File: src/rtl/disp_pkg.sv
// Shared constants for the 7-segment scan controller.
// Holds FSM state encodings, blanking values and anode selects.
package disp_pkg;

  typedef logic [1:0] state_t;

  localparam state_t ST_IDLE = 2'd0;
  localparam state_t ST_SHOW = 2'd1;
  localparam state_t ST_GAP  = 2'd2;

  localparam logic [3:0] ANODE_OFF = 4'b1111;
  localparam logic [6:0] SEG_OFF   = 7'h7F;

  localparam logic [3:0] AN_DIG0 = 4'b1110;
  localparam logic [3:0] AN_DIG1 = 4'b1101;
  localparam logic [3:0] AN_DIG2 = 4'b1011;
  localparam logic [3:0] AN_DIG3 = 4'b0111;

  function automatic logic [3:0] anode_sel(
    input logic [1:0] idx
  );
    logic [3:0] an;
    an = ANODE_OFF;
    unique case (idx)
      2'd0: an = AN_DIG0;
      2'd1: an = AN_DIG1;
      2'd2: an = AN_DIG2;
      2'd3: an = AN_DIG3;
      default: an = ANODE_OFF;
    endcase
    return an;
  endfunction

endpackage

File: src/rtl/seg7_font.sv
// Hex nibble to active-low 7-segment pattern.
// Output bit order is {g,f,e,d,c,b,a}.
module seg7_font (
  input  logic [3:0] nibble_i,
  output logic [6:0] seg_o
);

  always_comb begin
    seg_o = 7'h7F;
    unique case (nibble_i)
      4'h0: seg_o = 7'h40;
      4'h1: seg_o = 7'h79;
      4'h2: seg_o = 7'h24;
      4'h3: seg_o = 7'h30;
      4'h4: seg_o = 7'h19;
      4'h5: seg_o = 7'h12;
      4'h6: seg_o = 7'h02;
      4'h7: seg_o = 7'h78;
      4'h8: seg_o = 7'h00;
      4'h9: seg_o = 7'h10;
      4'hA: seg_o = 7'h08;
      4'hB: seg_o = 7'h03;
      4'hC: seg_o = 7'h46;
      4'hD: seg_o = 7'h21;
      4'hE: seg_o = 7'h06;
      4'hF: seg_o = 7'h0E;
      default: seg_o = 7'h7F;
    endcase
  end

endmodule

File: src/rtl/display_scan_ctrl.sv
// 4-digit common-anode scan controller with double-buffered value.
// Define DISP_LZ_BLANK_EN to blank leading zero digits.
module display_scan_ctrl
  import disp_pkg::*;
#(
  parameter int PRESCALE   = 50000,
  parameter int GAP_CYCLES = 500
) (
  input  logic        clk,
  input  logic        rst_n,
  input  logic        enable_i,
  input  logic [15:0] value_i,
  input  logic [3:0]  dp_i,
  input  logic        load_i,
  output logic [3:0]  an_o,
  output logic [6:0]  seg_o,
  output logic        dp_o,
  output logic        frame_o
);

  localparam int CNT_MAX =
    (PRESCALE > GAP_CYCLES) ? PRESCALE : GAP_CYCLES;
  localparam int CW = $clog2(CNT_MAX + 1);
  localparam bit HAS_GAP = (GAP_CYCLES > 0);
  localparam logic [CW-1:0] SHOW_LAST =
    CW'(PRESCALE - 1);
  localparam logic [CW-1:0] GAP_LAST =
    CW'(HAS_GAP ? GAP_CYCLES - 1 : 0);

  state_t        state_q, state_d;
  logic [1:0]    idx_q, idx_d;
  logic [CW-1:0] cnt_q, cnt_d;
  logic [15:0]   shadow_val_q, shadow_val_d;
  logic [3:0]    shadow_dp_q, shadow_dp_d;
  logic [15:0]   active_val_q, active_val_d;
  logic [3:0]    active_dp_q, active_dp_d;
  logic          pending_q, pending_d;
  logic [3:0]    an_q, an_d;
  logic [6:0]    seg_q, seg_d;
  logic          dp_q, dp_d;
  logic          wrap;
  logic [3:0]    nib;
  logic [6:0]    font_seg;
  logic          blank;

  always_comb begin
    state_d = state_q;
    idx_d   = idx_q;
    cnt_d   = cnt_q + CW'(1);
    wrap    = 1'b0;
    if (!enable_i) begin
      state_d = ST_IDLE;
      idx_d   = 2'd0;
      cnt_d   = '0;
    end else begin
      unique case (1'b1)
        (state_q == ST_IDLE): begin
          state_d = ST_SHOW;
          idx_d   = 2'd0;
          cnt_d   = '0;
        end
        (state_q == ST_SHOW): begin
          if (cnt_q == SHOW_LAST) begin
            cnt_d = '0;
            if (HAS_GAP) begin
              state_d = ST_GAP;
            end else begin
              idx_d = idx_q + 2'd1;
              wrap  = (idx_q == 2'd3);
            end
          end
        end
        (state_q == ST_GAP): begin
          if (cnt_q == GAP_LAST) begin
            cnt_d   = '0;
            state_d = ST_SHOW;
            idx_d   = idx_q + 2'd1;
            wrap    = (idx_q == 2'd3);
          end
        end
        default: begin
          state_d = ST_IDLE;
          idx_d   = 2'd0;
          cnt_d   = '0;
        end
      endcase
    end
  end

  // A load coinciding with a wrap lands in shadow after active took the old one.
  always_comb begin
    shadow_val_d = shadow_val_q;
    shadow_dp_d  = shadow_dp_q;
    active_val_d = active_val_q;
    active_dp_d  = active_dp_q;
    pending_d    = pending_q;
    if (wrap && pending_q) begin
      active_val_d = shadow_val_q;
      active_dp_d  = shadow_dp_q;
      pending_d    = 1'b0;
    end
    if (load_i) begin
      shadow_val_d = value_i;
      shadow_dp_d  = dp_i;
      pending_d    = 1'b1;
    end
  end

  always_comb begin
    nib = 4'h0;
    unique case (idx_q)
      2'd0: nib = active_val_q[3:0];
      2'd1: nib = active_val_q[7:4];
      2'd2: nib = active_val_q[11:8];
      2'd3: nib = active_val_q[15:12];
      default: nib = 4'h0;
    endcase
  end

  seg7_font u_font (
    .nibble_i (nib),
    .seg_o    (font_seg)
  );

`ifdef DISP_LZ_BLANK_EN
  logic z3, z2, z1;
  logic [3:0] lz;
  assign z3 = (active_val_q[15:12] == 4'h0);
  assign z2 = (active_val_q[11:8] == 4'h0);
  assign z1 = (active_val_q[7:4] == 4'h0);
  assign lz = {z3, z3 & z2, z3 & z2 & z1, 1'b0};
  assign blank = lz[idx_q];
`else
  assign blank = 1'b0;
`endif

  always_comb begin
    an_d  = ANODE_OFF;
    seg_d = SEG_OFF;
    dp_d  = 1'b1;
    if (state_q == ST_SHOW) begin
      an_d  = anode_sel(idx_q);
      seg_d = blank ? SEG_OFF : font_seg;
      dp_d  = ~active_dp_q[idx_q];
    end
  end

  always_ff @(posedge clk or negedge rst_n) begin
    if (!rst_n) begin
      state_q      <= ST_IDLE;
      idx_q        <= 2'd0;
      cnt_q        <= '0;
      shadow_val_q <= '0;
      shadow_dp_q  <= '0;
      active_val_q <= '0;
      active_dp_q  <= '0;
      pending_q    <= 1'b0;
      an_q         <= ANODE_OFF;
      seg_q        <= SEG_OFF;
      dp_q         <= 1'b1;
    end else begin
      state_q      <= state_d;
      idx_q        <= idx_d;
      cnt_q        <= cnt_d;
      shadow_val_q <= shadow_val_d;
      shadow_dp_q  <= shadow_dp_d;
      active_val_q <= active_val_d;
      active_dp_q  <= active_dp_d;
      pending_q    <= pending_d;
      an_q         <= an_d;
      seg_q        <= seg_d;
      dp_q         <= dp_d;
    end
  end

  assign an_o    = an_q;
  assign seg_o   = seg_q;
  assign dp_o    = dp_q;
  assign frame_o = wrap;

endmodule

File: config.mk
export PLATFORM = asap7
export DESIGN_NAME = display_scan_ctrl
export DESIGN_NICKNAME = d
export VERILOG_FILES = /design/src/rtl/disp_pkg.sv /design/src/rtl/seg7_font.sv /design/src/rtl/display_scan_ctrl.sv
export SDC_FILE = /design/constraint.sdc
export NUM_CORES = 1
export LEC_CHECK = 0
export ABC_AREA = 1
export ABC_CLOCK_PERIOD_IN_PS = 260
export BUFFER_PORTS_ARGS = -buffer_cell BUFx2_ASAP7_75t_R
export CAP_MARGIN = 0
export CORE_ASPECT_RATIO = 1.25
export CORE_MARGIN = 1.5
export CORE_UTILIZATION = 55
export CORNER = TC
export DETAILED_ROUTE_END_ITERATION = 10
export PLACE_DENSITY = 0.84
export SYNTH_ARGS = -nofsm -noshare
export SYNTH_HDL_FRONTEND = slang
export SYNTH_SLANG_ARGS = --single-unit
File: constraint.sdc
# times in ps, capacitances in fF
create_clock -name clk -period 260 [get_ports clk]
set_clock_uncertainty 10 [all_clocks]
set_input_delay 52 -clock clk [delete_from_list [all_inputs] [get_ports clk]]
set_output_delay 52 -clock clk [all_outputs]
set_load 3 [all_outputs]
==> results.md, run 1 <==
* DIE AREA at 183 sq um
* Cell variety after synth at 29
* Vias per cell at 5.88
* Psw at 352 uW
* Seq/Total Area, Yosys at 45.6%
* Post-synth top area cell: DFFASRHQNx1
* Top FF cell, synth: DFFASRHQNx1
* Leak Pwr at 75.4 nW
* Layout area overhead at 35.1%
* Max-slew violations at 0
* Final Hold Violating Endpoints at 0
* Setup violators final at 49
* Routed len/inst at 1.68 microns
* Sequential share of power at 34.7%
* Vias in the first global route at 4,099
* Int Pwr at 566 uW
* First-pass GRT wire length at 1900 microns
* Total core area at 108 sq um
* Fin crit period at 325 ps
* Net Sw Frac at 38.3%
* Place WS at -29.7 ps
* Worst-skew pair later-pin latency at 66 ps
* Inserted Clock Buffers at 9
* Gate power share at 40.6%
* Row Count at 43
* Clk pin slew, worst setup/hold paths at 27 ps
* Post-route ant nets at 0
* Routed wire length at 1190 microns
* Clock Path Buffers at 2
* Cell area after layout at 82.0 sq um
* Fmax at 3080 MHz
* Ys async rst share at 100%
* Commonest cells post-synth: DFFASRHQNx1 (73), INVx1 (50), NOR2x1 (50)
* Worst hold path type: in2async
* Setup TNS at -1509 ps
* Mapped Area at 60.7 sq um
* Die X at 12.4 microns
* Drt pass-1 iters at 4
* Worst Tran Pin Value at 93.4 ps
* Root Driver: BUFx4
* Maximum fanout along the worst path at 2
* Synth Instances at 395
* H-tree levels at 3
* Initial drt markers at 75
* Top cells by area, synth: DFFASRHQNx1 (46%), NOR2x1 (7.2%), OAI21x1 (6.2%)
* I/O pin count at 37
* Congestion Overflow GR at 0
* CTS sink count at 73
* DP HPWL at 799 microns
* Pwr Total at 918 uW
* Final setup margin at -65.2 ps
* Util after Layout at 75.6%
* RSZ-0062 raised after global routing: yes
* Mapped Avg Cell Area at 0.154 sq um
* Post-synth top area share at 45.6%
* Slew margin rel. at 70.8%
* #FFs+latches synth at 73
* Crit path DAT at 263 ps
* Failing checks: negative setup slack
* DRC at 0
* # fillers at 414
* Via Count at 4,183
* Largest net degree at the start of global routing at 46
* Port bufs at 36
* YS warnings at 1
* Count leader, synth: DFFASRHQNx1
* Tcrit/Tclk final at 125%
* CTS tree: done
* GP Congestion at 0.582
* Max-cap check violation count at 0
* Ant. Diodes at 0
* Dpl cell area at 74.9 sq um
* Crit path capture type: output port
* VDD IR-drop max at 5.95 mV
* PD cells at 11,200 mW/mm^2
* Crit path launch type: register
* GRT Total Usage at 8.12%
* Starting Density at 55.9%
* Outcome: finished, violations left
* # nets final at 644
* Layout cell share with drive strength beyond 1 at 39.8%
* Class of the most critical setup path: reg2out
* Clk pwr share at 24.7%
* CP required at 198 ps
* Die Ht at 14.7 microns
## critical path, stage by stage, from the launching register on
cell	delay, ps
DFFASRHQNx1	69
BUFx6f	27
NOR2x2	11
AND2x4	20
BUFx6f	15
AND5x2	36
BUFx6f	19
## cell families (layout without fill, tap and decap cells)
group / after synthesis / in the layout / synth area share, %
other: 1 / 73 / 0.0721
and+or+nand+nor: 164 / 164 / 30.5
buffers and inverters: 71 / 229 / 7.71
AOI/OAI and AO/OA: 75 / 75 / 13.2
xor gates and xnor gates: 11 / 11 / 2.91
DFF: 73 / 73 / 45.6
## registers in the layout (all words and copies together) (netlist names)
name          count
cnt_q            16
an_o              4
shadow_val_q     16
active_dp_q       4
shadow_dp_q       4
seg_o             7
dp_o              1
idx_q             2
pending_q         1
active_val_q     16
state_q           2
## metal layers
| layer | routed length (microns) | GRT usage (%) | vias to the layer above |
|---|---|---|---|
| M6 | 0 | 0 | 0 |
| M5 | 40 | 2.77 | 0 |
| M4 | 103 | 2.36 | 28 |
| M7 | 0 | 0 | - |
| M1 | - | - | 1615 |
| M3 | 659 | 17.5 | 220 |
| M2 | 391 | 16.9 | 2320 |
## repair_timing
item / in CTS / in global routing
gates resized for setup: 41 / 8
pin swaps: 21 / 18
hold endpoints to repair: 32 / 0
setup endpoints to repair: 47 / 48
setup buffers: 12 / 7
cloned: 1 / 1
hold buffers: 21 / 0
## power groups by stage
stage	combinational, mW	sequential, mW	clock (mW)
final	0.373	0.318	0.227
after global routing	0.390	0.320	0.238
after CTS	0.365	0.318	0.224
after detailed placement	0.321	0.326	0
after global placement	0.317	0.325	0
after floorplan	0.227	0.326	0
## per-stage QoR
stage / cells / hold WS (ps)
6_report: 711 / 4.23
3_3_place_gp: 656 / 46.6
5_1_grt: 711 / 2.72
3_5_place_dp: 656 / 47.0
2_1_floorplan: 467 / 15.3
4_1_cts: 706 / 6.83
## worst paths after layout
kind | startpoint | to | slack, ps | depth (start not counted)
worst min-delay path | rst_n | an_o[0] | 4 | 2
worst min register to register | shadow_val_q[10] | active_val_q[10] | 46 | 1
worst max-delay path | idx_q[0] | frame_o | -65 | 6
max in group asynchronous | rst_n | active_val_q[11] | 154 | 3
worst max register to register | idx_q[0] | seg_o[5] | -46 | 9
min in group clk | value_i[9] | shadow_val_q[9] | 11 | 3
## layout make-up
| cell class | instances | area [sq um] | share of cell area (%) |
|---|---|---|---|
| repair inverters | 1 | 0.0729 | 0.0889 |
| repair buffers | 153 | 14.6 | 17.7 |
| flip-flops and latches | 73 | 27.7 | 33.7 |
| clock inverters | 5 | 0.642 | 0.782 |
| tie cells | 73 | 3.19 | 3.89 |
| multi-input cells | 250 | 29.1 | 35.5 |
| well taps | 86 | 2.51 | 3.06 |
| inverters | 59 | 2.95 | 3.59 |
| clock buffers | 11 | 1.30 | 1.58 |
## placed cells by master (no fill, tap or decap), types with 2 or more instances in the layout
cell type,n
DFFASRHQNx1,73
BUFx12f,4
NAND2x1,29
NOR2x2,24
INVx4,2
NOR3x1,7
NAND3x1,16
AO21x1,28
OAI22x1,2
OR3x1,3
INVx2,3
NAND2x2,20
INVx3,7
BUFx3,70
AND4x1,2
OA22x2,2
NOR3x2,2
AND3x1,8
TIEHIx1,73
AND3x2,2
OAI21x1,32
INVx1,50
BUFx4,9
AND2x2,6
NOR2x1,43
BUFx2,56
BUFx6f,21
XOR2x2,10
AOI21x1,10
BUFx4f,2
No activity file was read; power rests on OpenSTA's default activity.
==> run 2, diff against run 1 <==
Settings changed: CTS_BUF_LIST from default to BUFx4_ASAP7_75t_R.
==> results.md, run 2 (synthesized netlist as in run 1, its figures left out) <==
* Outcome: finished, violations left (unchanged)
* Failing checks: negative setup slack (unchanged)
* Layout area overhead at 35.2% (was 35.1%)
* Final setup margin at -60.4 ps (was -65.2 ps)
* Post-route ant nets at 0 (unchanged)
* Fin crit period at 320 ps (was 325 ps)
* Net Sw Frac at 39.2% (was 38.3%)
* Final Hold Violating Endpoints at 0 (unchanged)
* Class of the most critical setup path: reg2out (unchanged)
* VDD IR-drop max at 5.59 mV (was 5.95 mV)
* PD cells at 10,900 mW/mm^2 (was 11,200 mW/mm^2)
* Max-cap check violation count at 0 (unchanged)
* RSZ-0062 raised after global routing: yes (unchanged)
* Pwr Total at 891 uW (was 918 uW)
* Via Count at 4,066 (was 4,183)
* Die Ht at 14.7 microns (unchanged)
* Congestion Overflow GR at 0 (unchanged)
* Vias per cell at 5.71 (was 5.88)
* Port bufs at 36 (unchanged)
* GP Congestion at 0.582 (unchanged)
* Drt pass-1 iters at 4 (unchanged)
* Largest regs: active_val_q (16), cnt_q (16), shadow_val_q (16) (unchanged)
* DRC at 0 (unchanged)
* Cell area after layout at 82.1 sq um (was 82.0 sq um)
* Largest net degree at the start of global routing at 46 (unchanged)
* Ant. Diodes at 0 (unchanged)
* Clk pwr share at 22.3% (was 24.7%)
* Vias in the first global route at 4,049 (was 4,099)
* Clock Path Buffers at 2 (unchanged)
* CTS sink count at 73 (unchanged)
* Int Pwr at 541 uW (was 566 uW)
* Critical path, cell by cell: BUFx6f > NOR2x2 > AND2x4 > BUFx6f > AND5x2 > BUFx6f (unchanged)
* Psw at 350 uW (was 352 uW)
* DP HPWL at 799 microns (unchanged)
* Crit path launch type: register (unchanged)
* Inserted Clock Buffers at 9 (unchanged)
* Final std cells w/o fill at 712 (was 711)
* Slew margin rel. at 70.4% (was 70.8%)
* H-tree levels at 3 (unchanged)
* Setup TNS at -1461 ps (was -1509 ps)
* Reg-to-reg startpoint: cnt_q[5] (was idx_q[0])
* Worst Tran Pin Value at 94.8 ps (was 93.4 ps)
* Worst-skew pair later-pin latency at 64 ps (was 66 ps)
* Crit path capture type: output port (unchanged)
* Worst reg2reg path depth at 10 (was 9)
* DIE AREA at 183 sq um (unchanged)
* Fmax at 3120 MHz (was 3080 MHz)
* Layout cell share with drive strength beyond 1 at 40.1% (was 39.8%)
* Sequential share of power at 35.7% (was 34.7%)
* Routed wire length at 1130 microns (was 1190 microns)
* Total core area at 108 sq um (unchanged)
* Placed Instances at 656 (unchanged)
* Routed len/inst at 1.59 microns (was 1.68 microns)
* I/O pin count at 37 (unchanged)
* CP peak stage delay at 66 ps (was 69 ps)
* Initial drt markers at 76 (was 75)
* Multi-input logic area at 29.2 sq um (was 29.1 sq um)
* Worst hold path type: in2async (unchanged)
* Gate power share at 42.1% (was 40.6%)
* Crit path DAT at 258 ps (was 263 ps)
* # fillers at 418 (was 414)
* Most frequent cells in the layout: DFFASRHQNx1 (73), TIEHIx1 (73), BUFx3 (70) (unchanged)
* Root Driver: BUFx4 (unchanged)
* Crit-path most repeated cell: BUFx6f (unchanged)
* Maximum fanout along the worst path at 2 (unchanged)
* Util after Layout at 75.7% (was 75.6%)
* Leak Pwr at 75.8 nW (was 75.4 nW)
* FF-to-FF setup slack at -40 ps (was -46 ps)
* Clk pin slew, worst setup/hold paths at 25 ps (was 27 ps)
* CTS tree: done (unchanged)
* Setup violators final at 49 (unchanged)
* Crit Reg-Reg Endpoint: active_val_q[0] (was seg_o[5])
* Dpl cell area at 74.9 sq um (unchanged)
* Tcrit/Tclk final at 123% (was 125%)
* CP max-delay cell: DFFASRHQNx1 (unchanged)
* Storage cell area at 27.7 sq um (unchanged)
* # nets final at 645 (was 644)
* GRT Total Usage at 8.03% (was 8.12%)
* Die X at 12.4 microns (unchanged)
* Max-slew violations at 0 (unchanged)
* CP required at 198 ps (about the same)
* Starting Density at 55.9% (unchanged)
* First-pass GRT wire length at 1870 microns (was 1900 microns)
* Row Count at 43 (unchanged)
-- run 2: cell types whose count changed in the layout (fill, tap and decap cells not counted) --
| cell | previous run | this run |
|---|---|---|
| NOR2x1 | 43 | 42 |
| NOR2x2 | 24 | 25 |
| BUFx8 | 1 | 0 |
| BUFx12f | 4 | 5 |
| INVx2 | 3 | 5 |
| BUFx10 | 1 | 0 |
-- run 2: final cells by class --
class / count / area share, %
clock buffers: 9 / 1.12
multi-input cells: 250 / 35.6
repair buffers: 154 / 18.1
clock inverters: 7 / 0.924
flip-flops and latches: 73 / 33.7
repair inverters: 1 / 0.0888
well taps: 86 / 3.06
tie cells: 73 / 3.89
inverters: 59 / 3.59
-- run 2: how the worst max path moves through the flow --
stage | cells past startpoint | slack [ps] | to | start
after floorplan | 8 | -32 | seg_o[3] | idx_q[1]
after global placement | 9 | -23 | seg_o[1] | idx_q[0]
after detailed placement | 9 | -30 | seg_o[5] | idx_q[1]
after CTS | 6 | -62 | frame_o | state_q[0]
after global routing | 6 | -68 | frame_o | cnt_q[4]
final | 6 | -60 | frame_o | idx_q[1]
-- run 2: timing repair --
action,in CTS,in global routing
setup endpoints to repair,47,49
cloned,1,1
hold buffers,21,0
setup buffers,13,6
gates resized for setup,41,10
pin swaps,21,23
endpoints found under the hold margin,32,0
-- run 2: stage by stage --
stage / hold WS (ps) / worst slack (ps)
after floorplan: 15.3 / -32.5
after global placement: 46.6 / -22.7
after detailed placement: 47.0 / -29.7
after CTS: 6.75 / -61.7
after global routing: 4.31 / -67.8
final: 5.87 / -60.4
-- run 2: power by group through the flow --
stage                     Sequential, mW  Clock [mW]  Combinational (mW)
after floorplan                    0.326           0               0.227
after global placement             0.325           0               0.317
after detailed placement           0.326           0               0.321
after CTS                          0.318       0.198               0.365
after global routing               0.320       0.210               0.392
final                              0.318       0.198               0.375
-- run 2: per-layer routing --
metal / routed length [microns] / vias up / part of all wire [%] / global-route usage [%]
M5: 51 / 0 / 4.5 / 3.49
M4: 83 / 40 / 7.3 / 2.19
M3: 616 / 186 / 54 / 17.1
M1: - / 1617 / - / -
M2: 382 / 2223 / 34 / 16.5
M7: 0 / - / 0 / 0
M6: 0 / 0 / 0 / 0
-- run 2: critical path, delay by kind of cell (launching register included) --
kind / cells / cell delay [ps]
simple gates: 3 / 67
flops: 1 / 66
buf+inv: 3 / 60
==> run 3, diff against run 2 <==
--- a/config.mk
+++ b/config.mk
@@ -10,11 +10,10 @@
 export BUFFER_PORTS_ARGS = -buffer_cell BUFx2_ASAP7_75t_R
 export CAP_MARGIN = 0
-export CORE_ASPECT_RATIO = 1.25
 export CORE_MARGIN = 1.5
-export CORE_UTILIZATION = 55
+export CORE_UTILIZATION = 56
 export CORNER = TC
 export CTS_BUF_LIST = BUFx4_ASAP7_75t_R
 export DETAILED_ROUTE_END_ITERATION = 10
-export PLACE_DENSITY = 0.84
+export PLACE_DENSITY = 0.85
 export SYNTH_ARGS = -nofsm -noshare
 export SYNTH_HDL_FRONTEND = slang
--- a/constraint.sdc
+++ b/constraint.sdc
@@ -4,3 +4,3 @@
 set_input_delay 52 -clock clk [delete_from_list [all_inputs] [get_ports clk]]
 set_output_delay 52 -clock clk [all_outputs]
-set_load 3 [all_outputs]
+set_load 0.5 [all_outputs]
==> results.md, run 3 (synthesized netlist as in run 1, its figures left out) <==
* CTS tree: done (unchanged)
* Fin crit period at 317 ps (was 320 ps)
* Via Count at 4,460 (was 4,066)
* Sequential share of power at 35.2% (was 35.7%)
* # nets final at 653 (was 645)
* Net Sw Frac at 38.1% (was 39.2%)
* Layout cell share with drive strength beyond 1 at 42.6% (was 40.1%)
* Critical path, cell by cell: AND4x2 > BUFx3 > AND5x2 > BUFx3 (was BUFx6f > NOR2x2 > AND2x4 > BUFx6f > AND5x2 > BUFx6f)
* Vias per cell at 6.28 (was 5.71)
* WP buf/inv at 2 (was 3)
* DP HPWL at 785 microns (was 799 microns)
* Port bufs at 36 (unchanged)
* VDD IR-drop max at 5.81 mV (was 5.59 mV)
* Congestion Overflow GR at 0 (unchanged)
* CP top delay family: simple AND/OR/NAND/NOR gates (unchanged)
* CTS sink count at 73 (unchanged)
* DRC at 0 (unchanged)
* Failing checks: negative setup slack (unchanged)
* Crit-path most repeated cell: BUFx3 (was BUFx6f)
* Largest net degree at the start of global routing at 44 (was 46)
* Largest regs: active_val_q (16), cnt_q (16), shadow_val_q (16) (unchanged)
* RSZ-0062 raised after global routing: yes (unchanged)
* Inserted Clock Buffers at 9 (unchanged)
* CP required at 198 ps (about the same)
* H-tree levels at 3 (unchanged)
* Max-slew violations at 0 (unchanged)
* I/O pin count at 37 (unchanged)
* Crit path capture type: output port (unchanged)
* Total core area at 106 sq um (was 108 sq um)
* Worst hold path type: in2async (unchanged)
* Initial drt markers at 97 (was 76)
* PD cells at 10,700 mW/mm^2 (was 10,900 mW/mm^2)
* Drt pass-1 iters at 3 (was 4)
* Wire length on M3 at 738 microns (was 616 microns)
* Worst Tran Pin Value at 82.8 ps (was 94.8 ps)
* Post-route ant nets at 0 (unchanged)
* Setup violators final at 49 (unchanged)
* Vias in the first global route at 4,283 (was 4,049)
* Maximum fanout along the worst path at 3 (was 2)
* DIE AREA at 180 sq um (was 183 sq um)
* Clk pin slew, worst setup/hold paths at 24 ps (was 25 ps)
* Final setup margin at -56.8 ps (was -60.4 ps)
* Util after Layout at 79.3% (was 75.7%)
* CP max-delay cell: DFFASRHQNx1 (unchanged)
* M4 routed WL at 121 microns (was 83 microns)
* Psw at 344 uW (was 350 uW)
* GP Congestion at 0.529 (was 0.582)
* Int Pwr at 560 uW (was 541 uW)
* Final Hold Violating Endpoints at 0 (unchanged)
* First-pass GRT wire length at 2110 microns (was 1870 microns)
* Max-cap check violation count at 0 (unchanged)
* CP peak stage delay at 63 ps (was 66 ps)
* Class of the most critical setup path: reg2out (unchanged)
* Clk pwr share at 21.9% (was 22.3%)
* Gate power share at 42.9% (was 42.1%)
* Outcome: finished, violations left (unchanged)
* Starting Density at 57.0% (was 55.9%)
* Routed wire length at 1360 microns (was 1130 microns)
* Crit path DAT at 255 ps (was 258 ps)
* Die Ht at 13.4 microns (was 14.7 microns)
* Sum of routed wire segments on M2 at 440 microns (was 382 microns)
* Leak Pwr at 82.1 nW (was 75.8 nW)
* Setup TNS at -2140 ps (was -1461 ps)
* Layout area overhead at 39.0% (was 35.2%)
* Clock Path Buffers at 2 (unchanged)
* Die X at 13.4 microns (was 12.4 microns)
* Row Count at 38 (was 43)
* GRT Total Usage at 9.25% (was 8.03%)
* Root Driver: BUFx4 (unchanged)
* Routed len/inst at 1.92 microns (was 1.59 microns)
* Pwr Total at 905 uW (was 891 uW)
* Slew margin rel. at 74.1% (was 70.4%)
* Crit path launch type: register (unchanged)
* Worst-skew pair later-pin latency at 64 ps (about the same)
* Tcrit/Tclk final at 122% (was 123%)
* # fillers at 373 (was 418)
* Ant. Diodes at 0 (unchanged)
* Fmax at 3160 MHz (was 3120 MHz)
* Most frequent cells in the layout: DFFASRHQNx1 (73), TIEHIx1 (73), BUFx3 (61) (was DFFASRHQNx1 (73), TIEHIx1 (73), BUFx3 (70))
-- run 3: changes by cell type in the layout (fill, tap and decap cells not counted), moves of 3 or more --
cell | previous run | this run
BUFx3 | 70 | 61
BUFx6f | 21 | 37
NAND2x2 | 20 | 23
NOR2x1 | 42 | 39
NOR2x2 | 25 | 28
NOR3x1 | 7 | 3
NOR3x2 | 2 | 6
-- run 3: worst paths after layout --
kind,startpoint,endpoint,slack (ps),cells past startpoint
worst max-delay path,cnt_q[11],frame_o,-57,4
worst min-delay path,rst_n,an_o[0],7,2
worst max register to register,cnt_q[4],active_val_q[8],-52,11
worst min register to register,shadow_val_q[11],active_val_q[11],45,1
max in group asynchronous,rst_n,active_val_q[0],154,3
min in group clk,value_i[15],shadow_val_q[15],11,3
-- run 3: worst register-to-register path: stages (launching register included) --
cell and delay, ps:
DFFASRHQNx1 70, NOR2x2 21, NAND2x2 19, NOR2x2 14, BUFx3 23, BUFx6f 17
NAND2x2 13, NOR3x2 20, NAND2x2 31, BUFx6f 32, NAND2x2 12, OAI21x1 9
-- run 3: power by group through the flow --
stage	Clock, mW	Sequential (mW)	Combinational (mW)
2_1_floorplan	0	0.326	0.207
3_3_place_gp	0	0.325	0.309
3_5_place_dp	0	0.326	0.314
4_1_cts	0.198	0.318	0.363
5_1_grt	0.211	0.320	0.403
6_report	0.198	0.318	0.388
-- run 3: timing repair --
action	in CTS	in global routing
endpoints found under the setup margin	48	49
hold buffers	21	0
setup buffers	19	11
endpoints found under the hold margin	32	0
gates cloned	2	0
pin swaps	33	26
gates resized for setup	51	23
-- run 3: layout make-up --
cell class	count	area, sq um	area share, %
clock buffers	10	1.02	1.21
clock inverters	6	0.437	0.518
well taps	76	2.22	2.63
inverters	59	2.97	3.53
repair buffers	161	16.5	19.6
multi-input cells	251	30.3	35.9
repair inverters	1	0.0729	0.0864
tie cells	73	3.19	3.78
flip-flops and latches	73	27.7	32.8
-- run 3: through the flow --
stage               hold WS [ps]  cells  setup WS [ps]  area, sq um
CTS                         8.14    701          -56.5         82.4
global route                4.61    710          -65.9         84.4
detailed placement          47.2    643          -33.0         74.5
floorplan                   15.3    467          -32.5         63.9
finish                      6.58    710          -56.8         84.4
global placement            46.9    643          -25.9         74.5
-- run 3: routing by layer --
| layer | vias to the layer above | share of wire [%] | track usage [%] |
|---|---|---|---|
| M5 | 0 | 4.5 | 3.90 |
| M1 | 1629 | - | - |
| M2 | 2457 | 32 | 18.5 |
| M4 | 49 | 8.9 | 2.03 |
| M7 | - | 0 | 0 |
| M3 | 325 | 54 | 20.5 |
| M6 | 0 | 0 | 0 |
